[src/rtl/mm_seq_ctrl_if.sv]
// Handshake bundle between the matrix-multiply sequencer and its RX/TX/multiplier neighbours.
// The address width is derived from the same sizing parameters as the controller.
interface mm_seq_ctrl_if #(
    parameter int DIM       = 2,
    parameter int IN_BYTES  = 1,
    parameter int OUT_BYTES = 2
);
    localparam int RX_COUNT  = 2 * DIM * DIM * IN_BYTES;
    localparam int TX_COUNT  = DIM * DIM * OUT_BYTES;
    localparam int MAX_COUNT = (RX_COUNT > TX_COUNT) ? RX_COUNT : TX_COUNT;
    localparam int AW        = ($clog2(MAX_COUNT) < 1) ? 1 : $clog2(MAX_COUNT);

    logic          rx_valid;
    logic          tx_busy;
    logic          mult_done;
    logic          abort;
    logic          wr_en;
    logic [AW-1:0] wr_addr;
    logic          mult_start;
    logic [AW-1:0] rd_addr;
    logic          tx_start;
    logic          busy;
    logic          err;
    logic          overrun;
    logic [2:0]    state;

    modport master (
        input  rx_valid, tx_busy, mult_done, abort,
        output wr_en, wr_addr, mult_start, rd_addr, tx_start, busy, err, overrun, state
    );

    modport slave (
        output rx_valid, tx_busy, mult_done, abort,
        input  wr_en, wr_addr, mult_start, rd_addr, tx_start, busy, err, overrun, state
    );
endinterface

[src/rtl/mm_seq_ctrl.sv]
// Sequencer: load operand bytes from RX, kick the multiplier with a timeout, stream results to TX.
// Writes are combinational on rx_valid; TX pacing follows tx_busy, one byte per start pulse.
module mm_seq_ctrl #(
    parameter int DIM       = 2,
    parameter int IN_BYTES  = 1,
    parameter int OUT_BYTES = 2,
    parameter int TIMEOUT   = 65535
) (
    input  logic          clk,
    input  logic          rst,
    mm_seq_ctrl_if.master bus
);
    localparam int RX_COUNT  = 2 * DIM * DIM * IN_BYTES;
    localparam int TX_COUNT  = DIM * DIM * OUT_BYTES;
    localparam int MAX_COUNT = (RX_COUNT > TX_COUNT) ? RX_COUNT : TX_COUNT;
    localparam int AW        = ($clog2(MAX_COUNT) < 1) ? 1 : $clog2(MAX_COUNT);
    localparam int TW        = $clog2(TIMEOUT + 1);

    localparam logic [AW-1:0] RX_LAST = AW'(RX_COUNT - 1);
    localparam logic [AW-1:0] TX_LAST = AW'(TX_COUNT - 1);
    localparam logic [TW-1:0] TO_LAST = TW'(TIMEOUT - 1);

    localparam logic [2:0] IDLE    = 3'd0;
    localparam logic [2:0] LOAD    = 3'd1;
    localparam logic [2:0] START   = 3'd2;
    localparam logic [2:0] COMPUTE = 3'd3;
    localparam logic [2:0] SEND    = 3'd4;
    localparam logic [2:0] TX_WAIT = 3'd5;
    localparam logic [2:0] ERROR   = 3'd6;

    logic [2:0]    state_q, state_d;
    logic [AW-1:0] cnt_q;
    logic [AW-1:0] rd_q;
    logic [TW-1:0] tcnt_q;
    logic          tw_entry_q;
    logic          err_q;
    logic          overrun_q;

    logic          wr_en_c;
    logic          mult_start_c;
    logic          tx_start_c;
    logic          busy_c;

    always_ff @(posedge clk or posedge rst) begin
        if (rst) begin
            state_q <= IDLE;
        end else begin
            state_q <= state_d;
        end
    end

    always_comb begin
        state_d = state_q;
        if (bus.abort) begin
            state_d = IDLE;
        end else begin
            case (state_q)
                IDLE:    if (bus.rx_valid) state_d = (RX_COUNT == 1) ? START : LOAD;
                LOAD:    if (bus.rx_valid && cnt_q == RX_LAST) state_d = START;
                START:   state_d = COMPUTE;
                COMPUTE: begin
                    // done takes precedence over a timeout landing on the same cycle
                    if (bus.mult_done)        state_d = SEND;
                    else if (tcnt_q == TO_LAST) state_d = ERROR;
                end
                SEND:    if (!bus.tx_busy) state_d = TX_WAIT;
                TX_WAIT: begin
                    if (!tw_entry_q && !bus.tx_busy) state_d = (rd_q == TX_LAST) ? IDLE : SEND;
                end
                ERROR:   state_d = ERROR;
                default: state_d = IDLE;
            endcase
        end
    end

    always_comb begin
        wr_en_c      = 1'b0;
        mult_start_c = 1'b0;
        tx_start_c   = 1'b0;
        busy_c       = 1'b0;
        if (!rst && !bus.abort) begin
            case (state_q)
                IDLE, LOAD: wr_en_c      = bus.rx_valid;
                START:      mult_start_c = 1'b1;
                SEND:       tx_start_c   = !bus.tx_busy;
                default:    ;
            endcase
        end
        case (state_q)
            LOAD, START, COMPUTE, SEND, TX_WAIT: busy_c = 1'b1;
            default:                             busy_c = 1'b0;
        endcase
    end

    always_ff @(posedge clk or posedge rst) begin
        if (rst) begin
            cnt_q      <= '0;
            rd_q       <= '0;
            tcnt_q     <= '0;
            tw_entry_q <= 1'b0;
            err_q      <= 1'b0;
            overrun_q  <= 1'b0;
        end else if (bus.abort) begin
            cnt_q      <= '0;
            rd_q       <= '0;
            tcnt_q     <= '0;
            tw_entry_q <= 1'b0;
            err_q      <= 1'b0;
            overrun_q  <= 1'b0;
        end else begin
            // tx_busy only rises the cycle after tx_start, so the TX_WAIT entry cycle is skipped
            tw_entry_q <= tx_start_c;

            if (wr_en_c) begin
                cnt_q <= (state_d == START) ? '0 : cnt_q + 1'b1;
            end

            if (state_q == START) begin
                tcnt_q <= '0;
            end else if (state_q == COMPUTE && !bus.mult_done) begin
                tcnt_q <= tcnt_q + 1'b1;
            end

            if (state_q == COMPUTE && bus.mult_done) begin
                rd_q <= '0;
            end else if (state_q == TX_WAIT && state_d != TX_WAIT) begin
                rd_q <= (state_d == IDLE) ? '0 : rd_q + 1'b1;
            end

            if (state_q == COMPUTE && state_d == ERROR) begin
                err_q <= 1'b1;
            end

            if (bus.rx_valid && state_q != IDLE && state_q != LOAD) begin
                overrun_q <= 1'b1;
            end
        end
    end

    assign bus.wr_en      = wr_en_c;
    assign bus.wr_addr    = cnt_q;
    assign bus.mult_start = mult_start_c;
    assign bus.rd_addr    = rd_q;
    assign bus.tx_start   = tx_start_c;
    assign bus.busy       = busy_c;
    assign bus.err        = err_q;
    assign bus.overrun    = overrun_q;
    assign bus.state      = state_q;
endmodule

[src/flat_wrapper.sv]
// flat-port wrapper written by rule: the top's interface ports become plain ports
module mm_seq_ctrl_flat 
#(
    parameter int DIM       = 2,
    parameter int IN_BYTES  = 1,
    parameter int OUT_BYTES = 2,
    parameter int TIMEOUT   = 65535
)
  (clk, rst, bus_rx_valid, bus_tx_busy, bus_mult_done, bus_abort, bus_wr_en, bus_wr_addr, bus_mult_start, bus_rd_addr, bus_tx_start, bus_busy, bus_err, bus_overrun, bus_state);
  mm_seq_ctrl_if #(.DIM(DIM), .IN_BYTES(IN_BYTES), .OUT_BYTES(OUT_BYTES)) bus_i ();
  input  logic clk;
  input  logic rst;
  input wire logic [$bits(bus_i.rx_valid)-1:0] bus_rx_valid;
  input wire logic [$bits(bus_i.tx_busy)-1:0] bus_tx_busy;
  input wire logic [$bits(bus_i.mult_done)-1:0] bus_mult_done;
  input wire logic [$bits(bus_i.abort)-1:0] bus_abort;
  output wire logic [$bits(bus_i.wr_en)-1:0] bus_wr_en;
  output wire logic [$bits(bus_i.wr_addr)-1:0] bus_wr_addr;
  output wire logic [$bits(bus_i.mult_start)-1:0] bus_mult_start;
  output wire logic [$bits(bus_i.rd_addr)-1:0] bus_rd_addr;
  output wire logic [$bits(bus_i.tx_start)-1:0] bus_tx_start;
  output wire logic [$bits(bus_i.busy)-1:0] bus_busy;
  output wire logic [$bits(bus_i.err)-1:0] bus_err;
  output wire logic [$bits(bus_i.overrun)-1:0] bus_overrun;
  output wire logic [$bits(bus_i.state)-1:0] bus_state;
  assign bus_i.rx_valid = bus_rx_valid;
  assign bus_i.tx_busy = bus_tx_busy;
  assign bus_i.mult_done = bus_mult_done;
  assign bus_i.abort = bus_abort;
  assign bus_wr_en = bus_i.wr_en;
  assign bus_wr_addr = bus_i.wr_addr;
  assign bus_mult_start = bus_i.mult_start;
  assign bus_rd_addr = bus_i.rd_addr;
  assign bus_tx_start = bus_i.tx_start;
  assign bus_busy = bus_i.busy;
  assign bus_err = bus_i.err;
  assign bus_overrun = bus_i.overrun;
  assign bus_state = bus_i.state;
  mm_seq_ctrl #(.DIM(DIM), .IN_BYTES(IN_BYTES), .OUT_BYTES(OUT_BYTES), .TIMEOUT(TIMEOUT)) u_core (.clk(clk), .rst(rst), .bus(bus_i));
endmodule
[config.mk]
export PLATFORM = asap7
export DESIGN_NAME = mm_seq_ctrl_flat
export DESIGN_NICKNAME = d
export VERILOG_FILES = /design/src/rtl/mm_seq_ctrl_if.sv /design/src/rtl/mm_seq_ctrl.sv /design/src/flat_wrapper.sv
export SDC_FILE = /design/constraint.sdc
export NUM_CORES = 1
export LEC_CHECK = 0
export BUFFER_PORTS_ARGS = -buffer_cell BUFx2_ASAP7_75t_R
export CORE_MARGIN = 1.5
export CORE_UTILIZATION = 52
export CORNER = TC
export DETAILED_ROUTE_END_ITERATION = 8
export PLACE_DENSITY = 0.75
export SLEW_MARGIN = 25
export SYNTH_ARGS = -nofsm -noshare
export SYNTH_HDL_FRONTEND = slang
export SYNTH_SLANG_ARGS = --single-unit
[constraint.sdc]
# times in ps, capacitances in fF
create_clock -name clk -period 310 [get_ports clk]
set_input_delay 93 -clock clk [delete_from_list [all_inputs] [get_ports clk]]
set_output_delay 93 -clock clk [all_outputs]
set_load 1 [all_outputs]
==> out/qor.txt, run 1 <==
CTS root buffer - BUFx2
crit share post-route - 1.07
Adder-Cell Fraction of Synth Area - 0
CP Data Arrival Time - 240 ps
Post-Syn Area per Cell - 0.143 sq um
RD Place Congestion - 0.561
Setup CP Type - flip-flop to output port
DR WL M4 - 41 microns
Final Hold Vio Count - 0
first drt pass iteration count - 2
Netlist Area Pre-Place - 23.3 sq um
RSZ-0062 raised after global routing - true
I/O Buffers - 20
failing checks - setup timing
Slew Limit Fails - 0
fmax - 3.00 GHz
Synth Flop Type - DFFASRHQNx1
Crit-path slowest cell - DFFASRHQNx1
# hold bufs at CTS - 0
crit-path max FO - 2
Compound-Gate Fraction of Synth Area - 0.116
crit path cell chain - INVx4 -> BUFx6f -> AND3x1 -> AND3x1 -> BUFx3
grt total ovfl - 0
post-synth top area cell - DFFASRHQNx1
ANT cells - 0
Ys Warns - 1
simple-gate area share of the yosys netlist - 0.301
Final min period - 333 ps
non-filler cells, final - 296
max incr delay on CP - 81 ps
Die Span Y - 9.69 microns
die width - 9.69 microns
worst slew pin tran - 114 ps
Starting Density - 0.541
IO Count - 21
clock sink count - 28
post-synthesis xor/xnor area fraction - 0.0688
H-tree depth - 1
max-cap violations - 0
first-pass GRT wire length - 756 microns
Max clock buf depth - 2
slack of the critical path - -23.1 ps
Final nets - 255
GRT Total Usage - 0.0594
CTS tree - built
Final Setup Violations - 10
Post-DP HPWL - 361 microns
die area - 94.0 sq um
Max VDD drop - 2.26 mV
core region area - 43.0 sq um
HP Class - primary input to asynchronous set/reset pin
status - finished with violations
Critical Path RT - 217 ps
most frequent cells after synthesis - 28 x DFFASRHQNx1, 18 x INVx1, 16 x AND2x2
Area contributors post-synth - DFFASRHQNx1 46%, AND2x2 6.0%, AND3x1 5.3%
critical path endpoint category - output port
area share of the largest cell type after synthesis - 0.456
M2 Wirelength - 168 microns
register area share after synthesis - 0.456
wire length per cell - 1.59 microns
number of global-route vias before repair - 1,678
post-route setup TNS - -98.4 ps
Clk Latency, worst-skew pair - 53 ps
routed vias - 1,835
count leader, synth - DFFASRHQNx1
row count - 24
Power per Cell Area - 4300 mW/mm^2
wire length on M3 - 246 microns
P&R area growth vs syn - 33.1%
layout cell share with drive strength beyond 1 - 0.440
1st-iter DRT viols - 38
CP most frequent cell - AND3x1
Worst Setup Start Kind - flip-flop
Static Leak - 28.2 nW
DRT antenna net count - 0
DRC errors left - 0
utilization after layout - 0.721
largest net degree at the start of global routing - 18
DR vias/cell - 6.20
CTS clk-pin slew, worst paths - 46 ps
Num CTS Buffers - 3
Async SR Flop Fraction - 1.00
clk_skew - 6.20 ps
Mapped Cells - 163
placed insts - 282
Cell variety after synth - 26
Slew headroom - 0.643
largest family of logic cells by synthesized area - simple AND/OR/NAND/NOR gates
WL final - 470 microns
Synth Register Bits - 28
[through the flow]
stage / hold slack, ps / setup WS [ps] / instance area [sq um] / total power, W
floorplan: 69.3 / -25.1 / 24.5 / 0.0000743
global placement: 74.4 / -21.1 / 29.5 / 0.0000813
detailed placement: 73.9 / -23.2 / 29.5 / 0.0000816
CTS: 58.4 / -20.9 / 30.6 / 0.000133
global route: 57.8 / -30.1 / 31.0 / 0.000138
finish: 60.0 / -23.1 / 31.0 / 0.000133
[cell families (layout without fill, tap and decap cells)]
group	after synthesis	in the layout
DFF	28	28
buffers and inverters	24	82
AOI/OAI and AO/OA	25	25
xor gates and xnor gates	10	10
and+or+nand+nor	75	75
other	1	28
[area by class of cell]
| type | instances | area [sq um] |
|---|---|---|
| clock buffer | 4 | 0.394 |
| sequential | 28 | 10.6 |
| tap | 48 | 1.40 |
| fill | 209 | 12.0 |
| inverter | 19 | 0.904 |
| timing repair buffer | 59 | 5.07 |
| tie | 28 | 1.22 |
| multi-input combinational | 110 | 11.4 |
[worst max-delay path, delay by kind of cell (launching register included)]
family                 cells  cell delay [ps]
buffers and inverters      3               51
AND/OR/NAND/NOR            2               56
flip-flops                 1               81
[path summary, 6_finish.rpt]
check,start,endpoint,slack [ps],depth (start not counted)
min in group clk,bus_abort,u_core.bus.err,65,3
min,rst,u_core.bus.overrun,60,2
max reg2reg,u_core.bus.state[2],u_core.tcnt_q[12],-16,8
max in group asynchronous,rst,u_core.tcnt_q[5],173,3
max,u_core.bus.state[2],bus_tx_start,-23,5
min reg2reg,u_core.bus.err,u_core.bus.err,72,2
[where the power goes]
group | leakage, nW | internal, W | total (W) | switching [W]
Sequential | 3.95 | 0.0000582 | 0.0000589 | 0.000000609
Clock | 0.443 | 0.0000209 | 0.0000530 | 0.0000321
Combinational | 23.8 | 0.00000847 | 0.0000214 | 0.0000129
Total | 28.2 | 0.0000876 | 0.000133 | 0.0000456
[routing by layer]
layer,global-route usage,part of all wire
M2,0.131,0.36
M7,0,0
M3,0.124,0.52
M4,0.0163,0.087
M5,0.0156,0.030
M6,0,0
[layout by cell type (no fill, tap or decap), drive strengths merged]
| master | n |
|---|---|
| AND2 | 17 |
| AND3 | 14 |
| AND4 | 4 |
| AO21 | 7 |
| AO22 | 2 |
| AOI21 | 2 |
| BUF | 63 |
| DFFASRHQN | 28 |
| INV | 19 |
| NAND2 | 5 |
| NAND3 | 1 |
| NOR2 | 5 |
| NOR3 | 1 |
| OA21 | 9 |
| OA31 | 1 |
| OAI21 | 4 |
| OR2 | 5 |
| OR3 | 13 |
| OR4 | 7 |
| OR5 | 3 |
| TIEHI | 28 |
| XNOR2 | 3 |
| XOR2 | 7 |
[sequential cells by signal, indices dropped and copies added, names as in the netlist]
| signal | count |
|---|---|
| u_core.bus.rd_addr | 3 |
| u_core.tcnt_q | 16 |
| u_core.bus.state | 3 |
| u_core.bus.err | 1 |
| u_core.bus.wr_addr | 3 |
| u_core.bus.overrun | 1 |
| u_core.tw_entry_q | 1 |
[repair_timing]
item                                   CTS  global route
setup endpoints to repair                6            14
cloned                                   0             0
endpoints found under the hold margin    0             0
gates resized for setup                  7             1
setup buffers                            6             4
pin swaps                                9             6
Power figures use the tool's default switching activity.
==> inputs of run 2 (changes only) <==
--- a/config.mk
+++ b/config.mk
@@ -5,7 +5,7 @@
 export SDC_FILE = /design/constraint.sdc
 export NUM_CORES = 1
 export LEC_CHECK = 0
-export BUFFER_PORTS_ARGS = -buffer_cell BUFx2_ASAP7_75t_R
+export BUFFER_PORTS_ARGS = -buffer_cell BUFx3_ASAP7_75t_R
 export CORE_MARGIN = 1.5
 export CORE_UTILIZATION = 52
 export CORNER = TC
==> run 2 against run 1 <==
  * The flow still finishes with violations (setup timing)
  * Combinational power is 6% higher
  * Die area stayed put
  * Global-route usage about the same
  * Clock skew rose by 0.93 ps
  * Sequential power barely moved
  * First-iteration DRC count up 21%
  * Critical path depth unchanged
  * Power is 5.5% lower
==> out/qor.txt, run 2 (synthesized netlist as in run 1, its figures left out) <==
CP Data Arrival Time - 238 ps
max reg flops - 16
grt total ovfl - 0
crit-path max FO - 2
H-tree depth - 1
clock sink count - 28
core region area - 43.0 sq um
Final nets - 253
family with the most delay on the worst path - flip-flops
fmax - 3.03 GHz
slack of the critical path - -20.5 ps
placed insts - 279
Clk Latency, worst-skew pair - 54 ps
Final Setup Violations - 11
WL final - 448 microns
wire length on M3 - 238 microns
cells on worst reg2reg path - 8
non-filler cells, final - 294
Fill cells - 215
DR vias/cell - 6.01
routed vias - 1,766
Biggest register - u_core.tcnt_q
die area - 94.0 sq um
Static Leak - 28.7 nW
max incr delay on CP - 80 ps
clk_skew - 7.13 ps
number of global-route vias before repair - 1,707
Flop pwr share - 0.466
crit share post-route - 1.07
M2 Wirelength - 158 microns
Die Span Y - 9.69 microns
GRT Total Usage - 0.0590
max-cap violations - 0
wire length per cell - 1.52 microns
sw power - 0.0000467 W
layout cell share with drive strength beyond 1 - 0.439
Final Hold Vio Count - 0
1st-iter DRT viols - 46
CTS tree - built
DRC errors left - 0
CTS root buffer - BUFx2
die width - 9.69 microns
Tot Pwr - 0.000126 W
Crit-path slowest cell - DFFASRHQNx1
CTS clk-pin slew, worst paths - 47 ps
Post-Layout Inst Area - 31.0 sq um
first drt pass iteration count - 3
critical path endpoint category - output port
P_int - 0.0000792 W
# hold bufs at CTS - 0
crit path cell chain - INVx4 -> BUFx6f -> AND3x1 -> AND3x1 -> BUFx3
I/O Buffers - 20
CP most frequent cell - AND3x1
largest net degree at the start of global routing - 25
status - finished with violations
Critical Path RT - 217 ps
Final min period - 331 ps
P&R area growth vs syn - 33.1%
post-route setup TNS - -107 ps
Sw Share - 0.371
Worst Setup Start Kind - flip-flop
Power per Cell Area - 4060 mW/mm^2
Crit path buffers/inverters - 3
Slew headroom - 0.764
clock network power share - 0.355
Starting Density - 0.541
Setup CP Type - flip-flop to output port
DP Area - 29.5 sq um
Min Hold Slack - 36.9 ps
RSZ-0062 raised after global routing - true
Max clock buf depth - 2
Slew Limit Fails - 0
Comb power frac - 0.179
WP depth - 5
ANT cells - 0
row count - 24
HP Class - primary input to asynchronous set/reset pin
DRT antenna net count - 0
first-pass GRT wire length - 758 microns
Post-DP HPWL - 353 microns
Max VDD drop - 1.59 mV
failing checks - setup timing
RD Place Congestion - 0.561
commonest non-fill, non-tap cell in the layout - BUFx3
Num CTS Buffers - 3
IO Count - 21
commonest cells after routing, fill and taps aside - 54 x BUFx3, 28 x DFFASRHQNx1, 28 x TIEHIx1
DR WL M4 - 37 microns
worst slew pin tran - 75.5 ps
[run 2: stage by stage]
step | worst slack [ps] | util
floorplan | -25.1 | -
global placement | -14.9 | 0.685
detailed placement | -18.3 | 0.685
CTS | -20.6 | 0.712
global route | -27.0 | 0.721
finish | -20.5 | 0.721
[run 2: layer usage]
metal	global-route usage	vias to the layer above	part of all wire
M2	0.127	955	0.35
M4	0.0142	19	0.083
M7	0	-	0
M5	0.0187	0	0.033
M6	0	0	0
M3	0.125	103	0.53
M1	-	689	-
[run 2: what timing repair did]
item                                   CTS  global route
setup endpoints to repair                5            13
resized for setup                        6             2
endpoints found under the hold margin    0             0
pin swaps                                9             9
setup buffers                            7             4
cloned                                   0             0
[run 2: area by class of cell]
class	instances	area (sq um)	share of cell area
inverter	19	0.919	0.0296
tie	28	1.22	0.0395
tap	48	1.40	0.0451
multi-input combinational	110	11.4	0.368
clock inverter	1	0.0729	0.00235
clock buffer	3	0.219	0.00705
timing repair buffer	57	5.16	0.166
sequential	28	10.6	0.342
[run 2: worst paths after layout]
kind                                      from               endpoint  slack, ps
setup / recovery           u_core.bus.state[2]           bus_tx_start        -21
hold / removal                             rst  u_core.bus.rd_addr[0]         37
setup reg to reg           u_core.bus.state[2]      u_core.tcnt_q[12]        -14
hold reg to reg                 u_core.bus.err         u_core.bus.err         70
max in group asynchronous                  rst  u_core.bus.wr_addr[0]        198
min in group clk                     bus_abort    u_core.bus.state[2]         63
[run 2: power by group through the flow]
stage	clock, W	combinational (W)	sequential [W]
after floorplan	0	0.0000134	0.0000610
after global placement	0	0.0000208	0.0000611
after detailed placement	0	0.0000211	0.0000611
after CTS	0.0000449	0.0000222	0.0000587
after global routing	0.0000476	0.0000239	0.0000587
final	0.0000447	0.0000226	0.0000587
==> inputs of run 3 (changes only) <==
--- a/config.mk
+++ b/config.mk
@@ -6,11 +6,14 @@
 export NUM_CORES = 1
 export LEC_CHECK = 0
 export BUFFER_PORTS_ARGS = -buffer_cell BUFx3_ASAP7_75t_R
+export CELL_PAD_IN_SITES_DETAIL_PLACEMENT = 0
+export CELL_PAD_IN_SITES_GLOBAL_PLACEMENT = 1
 export CORE_MARGIN = 1.5
-export CORE_UTILIZATION = 52
+export CORE_UTILIZATION = 42
 export CORNER = TC
 export DETAILED_ROUTE_END_ITERATION = 8
 export PLACE_DENSITY = 0.75
+export SKIP_CTS_REPAIR_TIMING = 1
 export SLEW_MARGIN = 25
 export SYNTH_ARGS = -nofsm -noshare
 export SYNTH_HDL_FRONTEND = slang
==> run 3 against run 2 <==
  * The flow still finishes with violations (setup timing)
  * Worst setup slack worse by 4.7 ps
  * Design area down 0.56%
  * Final cell count up 0.34%
  * Sequential cell count unchanged
  * Fmax down 1.4%
  * Via count down 2.5%
  * Routed wire length up 1.8%
  * Clock power down 8.1%
  * Core utilization down 15 points
  * Power down 1.2%
  * Critical endpoint unchanged
==> out/qor.txt, run 3 (synthesized netlist as in run 1, its figures left out) <==
status - finished with violations
failing checks - setup timing
largest net degree at the start of global routing - 17
clk_skew - 5.29 ps
Fill cells - 296
layout cell share with drive strength beyond 1 - 0.427
Clk Latency, worst-skew pair - 51 ps
IO Count - 21
wire length on M3 - 240 microns
first-pass GRT wire length - 762 microns
Static Leak - 27.6 nW
pre-CTS WS - -18.6 ps
Worst Setup Start Kind - flip-flop
Post-DP HPWL - 358 microns
Power per Cell Area - 4040 mW/mm^2
slack of the critical path - -25.2 ps
DP Area - 29.8 sq um
I/O Buffers - 20
FF-to-FF setup slack - -9 ps
DR vias/cell - 5.83
max-cap violations - 0
DR WL M4 - 33 microns
ANT cells - 0
CTS tree - built
Final Hold Vio Count - 0
crit-path max FO - 4
Slew Limit Fails - 0
DRC errors left - 0
wire length per cell - 1.55 microns
GRT Total Usage - 0.0519
Final nets - 249
die area - 109 sq um
number of global-route vias before repair - 1,673
RD Place Congestion - 0.523
Final min period - 335 ps
RSZ-0062 raised after global routing - true
CP Data Arrival Time - 242 ps
row count - 27
H-tree depth - 1
Post-Layout Inst Area - 30.8 sq um
worst slew pin tran - 116 ps
clock sink count - 28
M3 Use GR - 0.111
gr busiest metal - M3
post-route setup TNS - -77.4 ps
routed vias - 1,721
commonest non-fill, non-tap cell in the layout - BUFx3
Max clock buf depth - 2
WL final - 456 microns
first drt pass iteration count - 2
M2 Wirelength - 176 microns
Slew headroom - 0.637
1st-iter DRT viols - 30
Starting Density - 0.432
critical path endpoint category - output port
Max VDD drop - 1.34 mV
max reg flops - 16
Final Setup Violations - 7
CTS root buffer - BUFx2
Num CTS Buffers - 3
GR Util M4 - 0.0190
DRT antenna net count - 0
R2R Path End - u_core.bus.rd_addr[2]
grt M2 use - 0.109
cells on worst reg2reg path - 9
Biggest register - u_core.tcnt_q
Setup CP Type - flip-flop to output port
Critical Path RT - 217 ps
die width - 10.4 microns
HP Class - primary input to asynchronous set/reset pin
Min Hold Slack - 60.0 ps
Die Span Y - 10.4 microns
core region area - 53.9 sq um
fmax - 2.98 GHz
crit share post-route - 1.08
P&R area growth vs syn - 32.4%
grt total ovfl - 0
worst r2r src - u_core.bus.state[2]
CTS clk-pin slew, worst paths - 46 ps
commonest cells after routing, fill and taps aside - 48 x BUFx3, 28 x DFFASRHQNx1, 28 x TIEHIx1
run 3: changes by cell type in the layout (fill, tap and decap cells not counted), sizes merged:
cell	previous run	this run
BUF	60	56
INV	20	19
run 3: critical path: stages (launching register included):
cell,delay (ps)
DFFASRHQNx1,81
INVx4,13
BUFx6f,18
AND3x1,28
AND3x1,30
BUFx3,20
run 3: final cells by class:
class | instances | area [sq um] | share of cell area
Clock buffer | 3 | 0.219 | 0.00709
Inverter | 19 | 0.933 | 0.0303
Multi-Input combinational cell | 110 | 11.3 | 0.368
Sequential cell | 28 | 10.6 | 0.344
Tap cell | 54 | 1.57 | 0.0511
Tie cell | 28 | 1.22 | 0.0397
Timing Repair Buffer | 53 | 4.93 | 0.160
run 3: power by group:
group | total (W) | switching, W | internal, W
clock network | 0.0000411 | 0.0000309 | 0.0000102
registers | 0.0000588 | 0.000000523 | 0.0000583
logic | 0.0000246 | 0.0000134 | 0.0000111
total | 0.000124 | 0.0000449 | 0.0000796
run 3: worst max path at each step:
stage                        start           endpoint  slack (ps)  cells past startpoint
2_1_floorplan        bus_mult_done  u_core.tcnt_q[12]         -25                      6
5_1_grt        u_core.bus.state[2]       bus_tx_start         -33                      5
3_5_place_dp         bus_mult_done  u_core.tcnt_q[12]         -19                      7
6_report       u_core.bus.state[2]       bus_tx_start         -25                      5
3_3_place_gp         bus_mult_done  u_core.tcnt_q[12]         -16                      7
4_1_cts        u_core.bus.state[1]     bus_mult_start         -29                      5
run 3: metal layers:
| metal | share of wire | vias to the layer above |
|---|---|---|
| M1 | - | 680 |
| M2 | 0.39 | 964 |
| M3 | 0.53 | 62 |
| M4 | 0.072 | 15 |
| M5 | 0.015 | 0 |
| M6 | 0 | 0 |
| M7 | 0 | - |
run 3: metrics by stage:
stage,cells,total power (W),utilization
final,295,0.000124,0.572
after global routing,295,0.000129,0.572
after detailed placement,285,0.0000826,0.553
after global placement,285,0.0000825,0.553
after floorplan,190,0.0000743,-
after CTS,288,0.000121,0.557
